### src/rtl/sensor_input_conditioner.sv
// Front-end conditioner for the six irrigation field sensors: two-flop
// synchronisers, per-channel debounce, a post-reset warm-up qualifier and a
// change strobe for downstream logic.
module sensor_input_conditioner #(
    parameter int DEBOUNCE_CYCLES = 16,
    parameter int CNT_W           = 5
) (
    input  logic clock,
    input  logic reset,
    input  logic sample_enable,
    input  logic raw_low_water_level,
    input  logic raw_mid_water_level,
    input  logic raw_high_water_level,
    input  logic raw_earth_humidity,
    input  logic raw_air_humidity,
    input  logic raw_low_temperature,
    output logic low_water_level,
    output logic mid_water_level,
    output logic high_water_level,
    output logic earth_humidity,
    output logic air_humidity,
    output logic low_temperature,
    output logic sensors_valid,
    output logic change_strobe
);

    localparam int NUM_CH = 6;
    localparam logic [CNT_W-1:0] LAST_COUNT = CNT_W'(DEBOUNCE_CYCLES - 1);
    localparam logic [CNT_W-1:0] WARM_DONE  = CNT_W'(DEBOUNCE_CYCLES + 2);

    logic [NUM_CH-1:0] raw_bus;
    logic [NUM_CH-1:0] sync1_reg;
    logic [NUM_CH-1:0] sync2_reg;
    logic [NUM_CH-1:0] stable_bus;
    logic [NUM_CH-1:0] update_bus;
    logic [CNT_W-1:0]  warm_reg;
    logic              strobe_reg;

    // Bit order: 0 low, 1 mid, 2 high water, 3 earth, 4 air, 5 low temperature.
    assign raw_bus = {raw_low_temperature, raw_air_humidity, raw_earth_humidity,
                      raw_high_water_level, raw_mid_water_level, raw_low_water_level};

    // Two-stage synchroniser; runs every clock regardless of sample_enable.
    always_ff @(posedge clock) begin
        if (reset) begin
            sync1_reg <= '0;
            sync2_reg <= '0;
        end else begin
            sync1_reg <= raw_bus;
            sync2_reg <= sync1_reg;
        end
    end

    genvar gi;
    generate
        for (gi = 0; gi < NUM_CH; gi++) begin : g_chan
            logic [CNT_W-1:0] count_reg;
            logic             stable_reg;
            logic             differs;

            assign differs        = sync2_reg[gi] != stable_reg;
            assign update_bus[gi] = differs && sample_enable && (count_reg == LAST_COUNT);
            assign stable_bus[gi] = stable_reg;

            // Debounce: any return to the stable level discards the partial count.
            always_ff @(posedge clock) begin
                if (reset) begin
                    count_reg  <= '0;
                    stable_reg <= 1'b0;
                end else if (!differs) begin
                    count_reg <= '0;
                end else if (sample_enable) begin
                    if (count_reg == LAST_COUNT) begin
                        stable_reg <= sync2_reg[gi];
                        count_reg  <= '0;
                    end else begin
                        count_reg <= count_reg + 1'b1;
                    end
                end
            end
        end
    endgenerate

    // Warm-up counter saturates once the debounce pipeline has fully flushed.
    always_ff @(posedge clock) begin
        if (reset) begin
            warm_reg <= '0;
        end else if (sample_enable && (warm_reg != WARM_DONE)) begin
            warm_reg <= warm_reg + 1'b1;
        end
    end

    assign sensors_valid = (warm_reg == WARM_DONE);

    // Strobe uses the pre-edge valid, so it stays low on the cycle valid rises.
    always_ff @(posedge clock) begin
        if (reset) begin
            strobe_reg <= 1'b0;
        end else begin
            strobe_reg <= (|update_bus) && sensors_valid;
        end
    end

    assign change_strobe    = strobe_reg;
    assign low_water_level  = stable_bus[0];
    assign mid_water_level  = stable_bus[1];
    assign high_water_level = stable_bus[2];
    assign earth_humidity   = stable_bus[3];
    assign air_humidity     = stable_bus[4];
    assign low_temperature  = stable_bus[5];

endmodule
### config.mk
export PLATFORM = ihp-sg13g2
export DESIGN_NAME = sensor_input_conditioner
export DESIGN_NICKNAME = d
export VERILOG_FILES = /design/src/rtl/sensor_input_conditioner.sv
export SDC_FILE = /design/constraint.sdc
export NUM_CORES = 1
export LEC_CHECK = 0
export BUFFER_PORTS_ARGS = -buffer_cell sg13g2_buf_4
export CAP_MARGIN = 25
export CORE_UTILIZATION = 45
export CTS_BUF_LIST = sg13g2_buf_16
export CTS_CLUSTER_SIZE = 6
export DETAILED_ROUTE_END_ITERATION = 6
export GPL_TIMING_DRIVEN = 0
export MAX_ROUTING_LAYER = Metal4
export PLACE_DENSITY = 0.67
export SYNTH_ARGS = -nofsm -noshare
export SYNTH_HDL_FRONTEND = slang
export SYNTH_SLANG_ARGS = --single-unit
### constraint.sdc
create_clock -name clock -period 2.1 [get_ports clock]
set_input_delay 0 -clock clock [delete_from_list [all_inputs] [get_ports clock]]
set_output_delay 0 -clock clock [all_outputs]
set_load 0.01 [all_outputs]
==> qor.yml, run 1 <==
detailed_routing:
  ant_nets: 0
  remaining_drc_errors: 0
  first_pass_iters: 4
  wl_per_cell_um: 18.8
  vias: 1517
  vias_per_cell: 4.85
  wirelength_um: 5870
  first_iter_violations: 70
finish:
  antennaDiodeCount: 0
  drive_above_1_share_pct: 10.2
  fill_cells: 470
  final_nets: 322
  largest_reg_flops: 30
  syn_to_final_growth_pct: 27.4
sta:
  finalMaxSlewViolations: 0
  max_freq_mhz: 1010
  grt_setup_unrepaired: "no"
  finalSetupViolations: 0
  worst_slew_pin_slew_ns: 0.237
  fin_crit_sh_pct: 47.1
  fanout_violations: 0
  setup_tns_ns: 0
  slew-limit-headroom_pct: 90.5
  hold_violations: 0
  min_period_ns: 0.989
  fin_skew_ns: 0.00634
critical_path:
  crit_required_ns: 2.14
  critical_path_buf_inv_count: 0
  cpMaxStageDelayCell: "nand4_1"
  startpoint_type: "flop"
  path_delay_family: "simple AND/OR/NAND/NOR gates"
  cp_max_fo: 4
  path_class: "flop to flop"
  arrival_ns: 1.03
  worstPathCellList: "nand4_1 -> nor4_2 -> nor4_1 -> a21oi_1"
  critPathCaptureType: "flop"
  critical_path.max_stage_delay_ns: 0.23
synthesis:
  synthDistinctLibCells: 22
  synth.avg_cell_area_sq_um: 19.4
  synth-simple-area-share_pct: 21.2
  yosysWarnings: 1
  synth_xor_xnor_area_share_pct: 11.5
  synthCells: 221
  syn_area_sq_um: 4290
  synth_compound_area_share_pct: 2.37
  muxShareOfSynthArea_pct: 0
  synth_seq_area_share_pct: 61.6
  synth_comb_area_leader: "simple AND/OR/NAND/NOR gates"
  synth_seq_cells: 54
floorplanning:
  die_w_um: 133
  rows: 25
  die_area_sq_um: 17600
  start_util_pct: 46.8
  ios: 17
  die_h_um: 133
  core_sq_um: 9160
  n_tap_cell: 0
cts:
  cts-resized-gates: 0
  cts_tree: "done"
  clkLatencyLatePin_ns: 0.16
  clock-sinks: 54
  clk_path_buf_depth: 2
  htreeDepth: 3
  clock_tree.root_cell: "buf_16"
  cts_setup_buffers: 0
  cts_buffers: 9
  clk_pin_slew_worst_paths_ns: 0.02
global_route:
  grt_pass1_vias: 1676
  top_usage_layer: "Metal2"
  grt_first_pass_wirelength_um: 9930
  use_metal2_pct: 13.3
  grt_max_degree: 9
  antenna_found_initial: 0
  grt_use_total_pct: 7.20
  use_metal3_pct: 8.05
  gr-usage-metal4_pct: 0
  grt-ovfl-total: 0
placed_design:
  gpl.final_weighted_congestion: 0.578
  dp_hpwl_um: 4350
  portBuffers: 16
worst_hold_path:
  hold_class: "primary input to flop"
power_and_ir_drop:
  peakVddDrop_v: 0.00507
  p_total_w: 0.00239
  p_per_area_nw_per_um2: 437
  p_leak_nw: 263
job:
  drv_cap: 0
outcome:
  status: "complete, no violations"
timing repair:
| item | in CTS | in global routing |
|---|---|---|
| endpoints found under the setup margin | 0 | 0 |
| hold buffers | 6 | 0 |
| endpoints found under the hold margin | 6 | 0 |
worst min-delay path, stage by stage:
cell	delay, ns
buf_4	0.07
or2_1	0.12
nor2_1	0.05
through the flow:
| step | hold slack (ns) | util [%] | std cells | instance area, sq um | setup slack (ns) |
|---|---|---|---|---|---|
| 2_1_floorplan | 0.0901 | - | 274 | 4680 | 1.26 |
| 3_3_place_gp | 0.153 | 53.6 | 290 | 4910 | 1.10 |
| 3_5_place_dp | 0.155 | 54.0 | 296 | 4950 | 0.981 |
| 4_1_cts | 0.0995 | 59.7 | 313 | 5470 | 1.11 |
| 5_1_grt | 0.107 | 59.7 | 313 | 5470 | 0.990 |
| 6_report | 0.117 | 59.7 | 313 | 5470 | 1.11 |
kinds of logic after synthesis:
family	after synthesis
compound gates	11
buf+inv	19
xor+xnor	34
flops	54
other cells	1
simple gates	102
worst paths after layout:
path | from | endpoint | slack, ns | cells past startpoint
max reg2reg | g_chan[3].count_reg[0] | change_strobe | 1.11 | 4
min reg2reg | sync1_reg[0] | sync2_reg[0] | 0.25 | 1
min | reset | g_chan[5].count_reg[3] | 0.12 | 3
max | g_chan[3].count_reg[0] | change_strobe | 1.11 | 4
Yosys cell counts:
cell type | n | area [sq um]
nor3_1 | 5 | 45.4
nor4_1 | 1 | 10.9
nor2b_1 | 12 | 109
xor2_1 | 16 | 232
a22oi_1 | 1 | 10.8
nand2b_1 | 9 | 81.6
o21ai_1 | 2 | 18.1
nand3_1 | 8 | 72.6
nor3_2 | 1 | 16.3
or2_1 | 5 | 45.4
tiehi | 1 | 7.26
xnor2_1 | 18 | 261
dfrbpq_1 | 54 | 2650
buf_1 | 4 | 29.0
buf_2 | 1 | 9.07
nand4_1 | 8 | 87.1
nor4_2 | 4 | 87.1
buf_8 | 1 | 23.6
a21oi_1 | 8 | 72.6
nor2_1 | 36 | 261
nand2_1 | 13 | 94.3
inv_1 | 13 | 70.8
where the power goes:
part	internal (W)	switching [W]	total [W]
clock	0.000625	0.000284	0.000909
sequential	0.00141	0.00000555	0.00142
combinational	0.0000305	0.0000344	0.0000650
total	0.00207	0.000324	0.00239
layout make-up:
class | count | area, sq um | share of cell area, %
sequential | 54 | 2650 | 48.4
multi-input combinational | 147 | 1510 | 27.5
clock buffer | 9 | 408 | 7.47
tie | 54 | 392 | 7.17
timing repair buffer | 28 | 374 | 6.83
inverter | 13 | 70.8 | 1.29
buffer | 6 | 61.7 | 1.13
clock inverter | 2 | 10.9 | 0.199
routing by layer:
metal / vias to the layer above / wire length (um)
Metal1: 884 / -
Metal5: - / 0
Metal3: 18 / 2520
Metal4: 0 / 89
Metal2: 615 / 3260
layout by cell type (no fill, tap or decap), drive strengths merged:
master       count
nor2b           12
nor3             6
xor2            16
a21oi            8
tiehi           54
nand4            8
xnor2           18
buf             37
nor4             5
or2              5
nor2            36
nand3            8
dlygate4sd3      6
inv             15
nand2           13
a22oi            1
dfrbpq          54
nand2b           9
o21ai            2
No activity file was read; power rests on OpenSTA's default activity.
==> run 2, diff against run 1 <==
Settings changed: PLACE_DENSITY 0.67 to 0.69.
Clock period 2.1 ns to 0.9 ns, I/O delays scaled along.
==> run 2 against run 1 <==
The run now ends with setup timing unresolved. Via count is 4.4% higher. Die area unchanged. Power increased by 130%. Register-to-register slack worse by 1.2 ns. Sequential power increased by 130%. Non-clock buffer count grew 18. Wire length is 5.8% higher. First-iteration DRC count fell by 19%. Hold slack got worse by 0.043 ns. Count of clock-buffer cells in the layout did not move. Flip-flop and latch count is the same. Setup slack got worse by 1.2 ns. Highest routed layer unchanged.
==> qor.yml, run 2 (synthesis gave the netlist of run 1 again) <==
critical_path:
  crit_top_cell: "nor4_2"
  cp_max_fo: 3
  rrSetupSlack_ns: -0.06
  ff2ff_path_depth: 4
  cpMaxStageDelayCell: "nor4_2"
  startpoint_type: "flop"
  critical_path.max_stage_delay_ns: 0.25
  arrival_ns: 1.00
  worstPathCellList: "nand4_1 -> nor4_2 -> nor4_2 -> a21oi_2"
  path_class: "flop to flop"
  critPathCaptureType: "flop"
  crit_required_ns: 0.94
detailed_routing:
  remaining_drc_errors: 0
  first_iter_violations: 57
  ant_nets: 0
  first_pass_iters: 3
  vias_per_cell: 4.79
  wl_per_cell_um: 18.8
  wirelength_um: 6210
  vias: 1584
floorplanning:
  n_tap_cell: 0
  core_sq_um: 9160
  die_w_um: 133
  start_util_pct: 46.8
  ios: 17
  die_h_um: 133
  die_area_sq_um: 17600
  rows: 25
global_route:
  grt-ovfl-total: 0
  grt_pass1_vias: 1726
  grt_use_total_pct: 7.33
  grt_max_degree: 9
  antenna_found_initial: 0
  grt_first_pass_wirelength_um: 10200
cts:
  clk_path_buf_depth: 2
  clk_pin_slew_worst_paths_ns: 0.02
  clock_tree.root_cell: "buf_16"
  clkLatencyLatePin_ns: 0.16
  clock-sinks: 54
  htreeDepth: 3
  cts_buffers: 9
  cts_tree: "done"
power_and_ir_drop:
  intPower_w: 0.00483
  p_leak_nw: 252
  p_comb_share_pct: 2.8
  seq_power_share_pct: 59.1
  peakVddDrop_v: 0.0102
  p_per_area_nw_per_um2: 987
  clkPwrFrac_pct: 38.1
  swShare_pct: 13.7
  p_switching_w: 0.000769
sta:
  slew-limit-headroom_pct: 91.4
  setup_slack_ns: -0.0612
  worst_slew_pin_slew_ns: 0.217
  fin_skew_ns: 0.00247
  fanout_violations: 0
  min_period_ns: 0.961
  finalSetupViolations: 3
  fin_crit_sh_pct: 107
  finalMaxSlewViolations: 0
  holdWs_ns: 0.0744
  grt_setup_unrepaired: "yes"
  hold_violations: 0
  max_freq_mhz: 1040
placed_design:
  dp_hpwl_um: 4300
  portBuffers: 16
  gpl.final_weighted_congestion: 0.592
worst_hold_path:
  whs_path_depth: 3
  hold_class: "primary input to flop"
finish:
  final_util_pct: 61.9
  final_common_cell: "tiehi"
  syn_to_final_growth_pct: 32.1
  final_nets: 340
  antennaDiodeCount: 0
  fill_cells: 469
  layout_common_cells: "54 x tiehi, 42 x dfrbpq_1, 36 x nor2_1, 22 x buf_1, 18 x xnor2_1"
  drive_above_1_share_pct: 16.9
  largest_reg_flops: 30
outcome:
  status: "finished with violations"
  violations: "setup timing"
job:
  drv_cap: 0
## run 2: repair_timing
item                       in CTS  in global routing
gates resized for setup        14                  9
hold buffers                    6                  0
setup endpoints to repair      16                  9
pin swaps                      10                 14
hold endpoints to repair        6                  0
setup buffers                  13                  7
## run 2: final cells by class
class                   count  area (sq um)  area share, %
plain buffers               6          61.7           1.09
flip-flops and latches     54          2670           47.0
multi-input cells         147          1540           27.2
clock inverters             2          10.9          0.192
repair buffers             46           515           9.09
tie cells                  54           392           6.91
inverters                  13          70.8           1.25
clock buffers               9           408           7.20
## run 2: per-stage QoR
step / setup TNS (ns) / area, sq um / setup slack [ns] / power (W) / std cells
global placement: -0.343 / 4910 / -0.162 / 0.00345 / 290
global route: -0.522 / 5670 / -0.165 / 0.00575 / 331
floorplan: 0 / 4680 / 0.0618 / 0.00341 / 274
finish: -0.147 / 5670 / -0.0612 / 0.00560 / 331
CTS: -0.124 / 5610 / -0.0661 / 0.00563 / 326
detailed placement: -4.33 / 4950 / -0.285 / 0.00346 / 296
## run 2: path summary, 6_finish.rpt
| check | startpoint | to |
|---|---|---|
| worst min register to register | sync1_reg[2] | sync2_reg[2] |
| worst max-delay path | g_chan[4].count_reg[1] | change_strobe |
| worst max register to register | g_chan[4].count_reg[1] | change_strobe |
| worst min-delay path | reset | air_humidity |
## run 2: worst max-delay path, delay by kind of cell (launching register included)
family             cells  cell delay, ns
AOI/OAI and AO/OA      1            0.08
DFF                    1            0.19
and+or+nand+nor        3            0.57
## run 2: routing by layer
metal	global-route usage (%)	wire (um)	share of wire (%)
Metal2	14.1	3630	58
Metal4	0	24	0.39
Metal5	-	0	0
Metal3	7.79	2550	41
## run 2: power groups by stage
stage                     Combinational [W]  Sequential, W  Clock [W]
final                              0.000155        0.00331    0.00213
after global routing               0.000175        0.00331    0.00227
after CTS                          0.000153        0.00331    0.00218
after detailed placement           0.000133        0.00333          0
after global placement             0.000125        0.00333          0
after floorplan                   0.0000879        0.00333          0
==> run 3, diff against run 2 <==
Settings changed: BUFFER_PORTS_ARGS -buffer_cell sg13g2_buf_4 to -buffer_cell sg13g2_buf_2, PLACE_DENSITY 0.69 to 0.67.
==> run 3 against run 2 <==
The run still ends with setup timing unresolved. Design area down 2.1%. Core utilization down 1.3 points. Die area unchanged. Sequential share of layout area up 1.1 points. Critical endpoint unchanged. Largest cell class unchanged.
==> qor.yml, run 3 (synthesis gave the netlist of run 1 again) <==
placed_design:
  portBuffers: 16
  gpl.final_weighted_congestion: 0.579
  dp_hpwl_um: 4190
  placed_cells: 296
  dpl_cell_area_sq_um: 4860
  dpl_worst_slack_ns: -0.207
cts:
  clkLatencyLatePin_ns: 0.16
  clk_pin_slew_worst_paths_ns: 0.02
  clock-sinks: 54
  clock_tree.root_cell: "buf_16"
  htreeDepth: 3
  clk_path_buf_depth: 2
  cts_tree: "done"
  cts_buffers: 9
finish:
  syn_to_final_growth_pct: 29.3
  layout_common_cells: "54 x tiehi, 39 x dfrbpq_1, 36 x nor2_1, 23 x buf_1, 20 x buf_2"
  final_area_sq_um: 5550
  antennaDiodeCount: 0
  fin_cells: 329
  final_common_cell: "tiehi"
  drive_above_1_share_pct: 15.8
  largest_reg_flops: 30
  final_nets: 338
detailed_routing:
  wl_per_cell_um: 18.1
  remaining_drc_errors: 0
  wirelength_um: 5960
  first_iter_violations: 67
  vias: 1602
  ant_nets: 0
  vias_per_cell: 4.87
  wl_metal4_um: 57
  first_pass_iters: 4
  topRoutingLayerUsed: "Metal4"
  metal2_length_um: 3350
  wl_metal3_um: 2550
worst_hold_path:
  hold_class: "primary input to flop"
critical_path:
  critPathCaptureType: "flop"
  arrival_ns: 0.95
  path_class: "flop to flop"
  startpoint_type: "flop"
  crit_required_ns: 0.94
  cp_max_fo: 4
floorplanning:
  start_util_pct: 46.8
  ios: 17
  die_area_sq_um: 17600
  die_w_um: 133
  core_sq_um: 9160
  n_tap_cell: 0
  rows: 25
  die_h_um: 133
sta:
  setup_tns_ns: -0.0204
  grt_setup_unrepaired: "yes"
  worst_slew_pin_slew_ns: 0.203
  min_period_ns: 0.910
  fin_skew_ns: 0.00167
  finalMaxSlewViolations: 0
  fanout_violations: 0
  finalSetupViolations: 2
  max_freq_mhz: 1100
  hold_violations: 0
  setup_slack_ns: -0.0103
  fin_crit_sh_pct: 101
  holdWs_ns: 0.123
  slew-limit-headroom_pct: 91.9
global_route:
  grt_pass1_vias: 1764
  grt_first_pass_wirelength_um: 9920
  grt_use_total_pct: 7.07
  antenna_found_initial: 0
  grt_max_degree: 9
  grt-ovfl-total: 0
outcome:
  violations: "setup timing"
  status: "finished with violations"
power_and_ir_drop:
  swShare_pct: 13.7
  p_leak_nw: 256
  p_switching_w: 0.000768
  intPower_w: 0.00482
  clkPwrFrac_pct: 38.2
  p_comb_share_pct: 2.6
  p_per_area_nw_per_um2: 1010
  peakVddDrop_v: 0.0183
  seq_power_share_pct: 59.2
job:
  drv_cap: 0
[run 3: changes by cell type in the layout (fill, tap and decap cells not counted)]
cell,change
buf_4,-16
a21oi_1,+3
nand2_1,+1
dfrbpq_2,+3
dfrbpq_1,-3
buf_1,+1
nand2_2,-1
a21oi_2,-3
buf_2,+13
[run 3: layer usage]
metal   vias up  track usage [%]
Metal3       18             7.97
Metal1      911                -
Metal4        0                0
Metal2      673             12.9
Metal5        -                -
[run 3: final timing paths]
check	start	endpoint	slack [ns]	cells after the start
hold reg to reg	sync1_reg[3]	sync2_reg[3]	0.26	1
hold / removal	reset	g_chan[5].count_reg[3]	0.12	3
setup reg to reg	g_chan[4].count_reg[0]	change_strobe	-0.01	4
setup / recovery	g_chan[4].count_reg[0]	change_strobe	-0.01	4
[run 3: worst max-delay path: stages, from the launching register on]
cell,delay (ns)
dfrbpq_2,0.19
nand4_1,0.19
nor4_2,0.23
nor4_2,0.09
a21oi_1,0.08
[run 3: metrics by stage]
stage	utilization, %	total power [W]
after floorplan	-	0.00341
after global placement	52.6	0.00345
after detailed placement	53.1	0.00345
after CTS	59.4	0.00561
after global routing	60.6	0.00573
final	60.6	0.00559
[run 3: area by class of cell]
| class | instances | area (sq um) |
|---|---|---|
| clock inverter | 2 | 10.9 |
| buffer | 6 | 61.7 |
| multi-input combinational | 147 | 1520 |
| sequential | 54 | 2670 |
| fill | 469 | 3610 |
| clock buffer | 9 | 408 |
| tie | 54 | 392 |
| inverter | 13 | 70.8 |
| timing repair buffer | 44 | 408 |
[run 3: power groups by stage]
stage | clock network (W) | registers (W) | logic, W
after global placement | 0 | 0.00333 | 0.000118
after global routing | 0.00225 | 0.00331 | 0.000167
after CTS | 0.00217 | 0.00330 | 0.000143
after detailed placement | 0 | 0.00333 | 0.000125
final | 0.00214 | 0.00331 | 0.000146
after floorplan | 0 | 0.00333 | 0.0000879
[run 3: what timing repair did]
| action | CTS | global route |
|---|---|---|
| setup buffers | 6 | 10 |
| setup endpoints to repair | 13 | 12 |
| pin swaps | 5 | 17 |
| gates resized for setup | 5 | 15 |
| hold buffers | 6 | 0 |
| hold endpoints to repair | 6 | 0 |
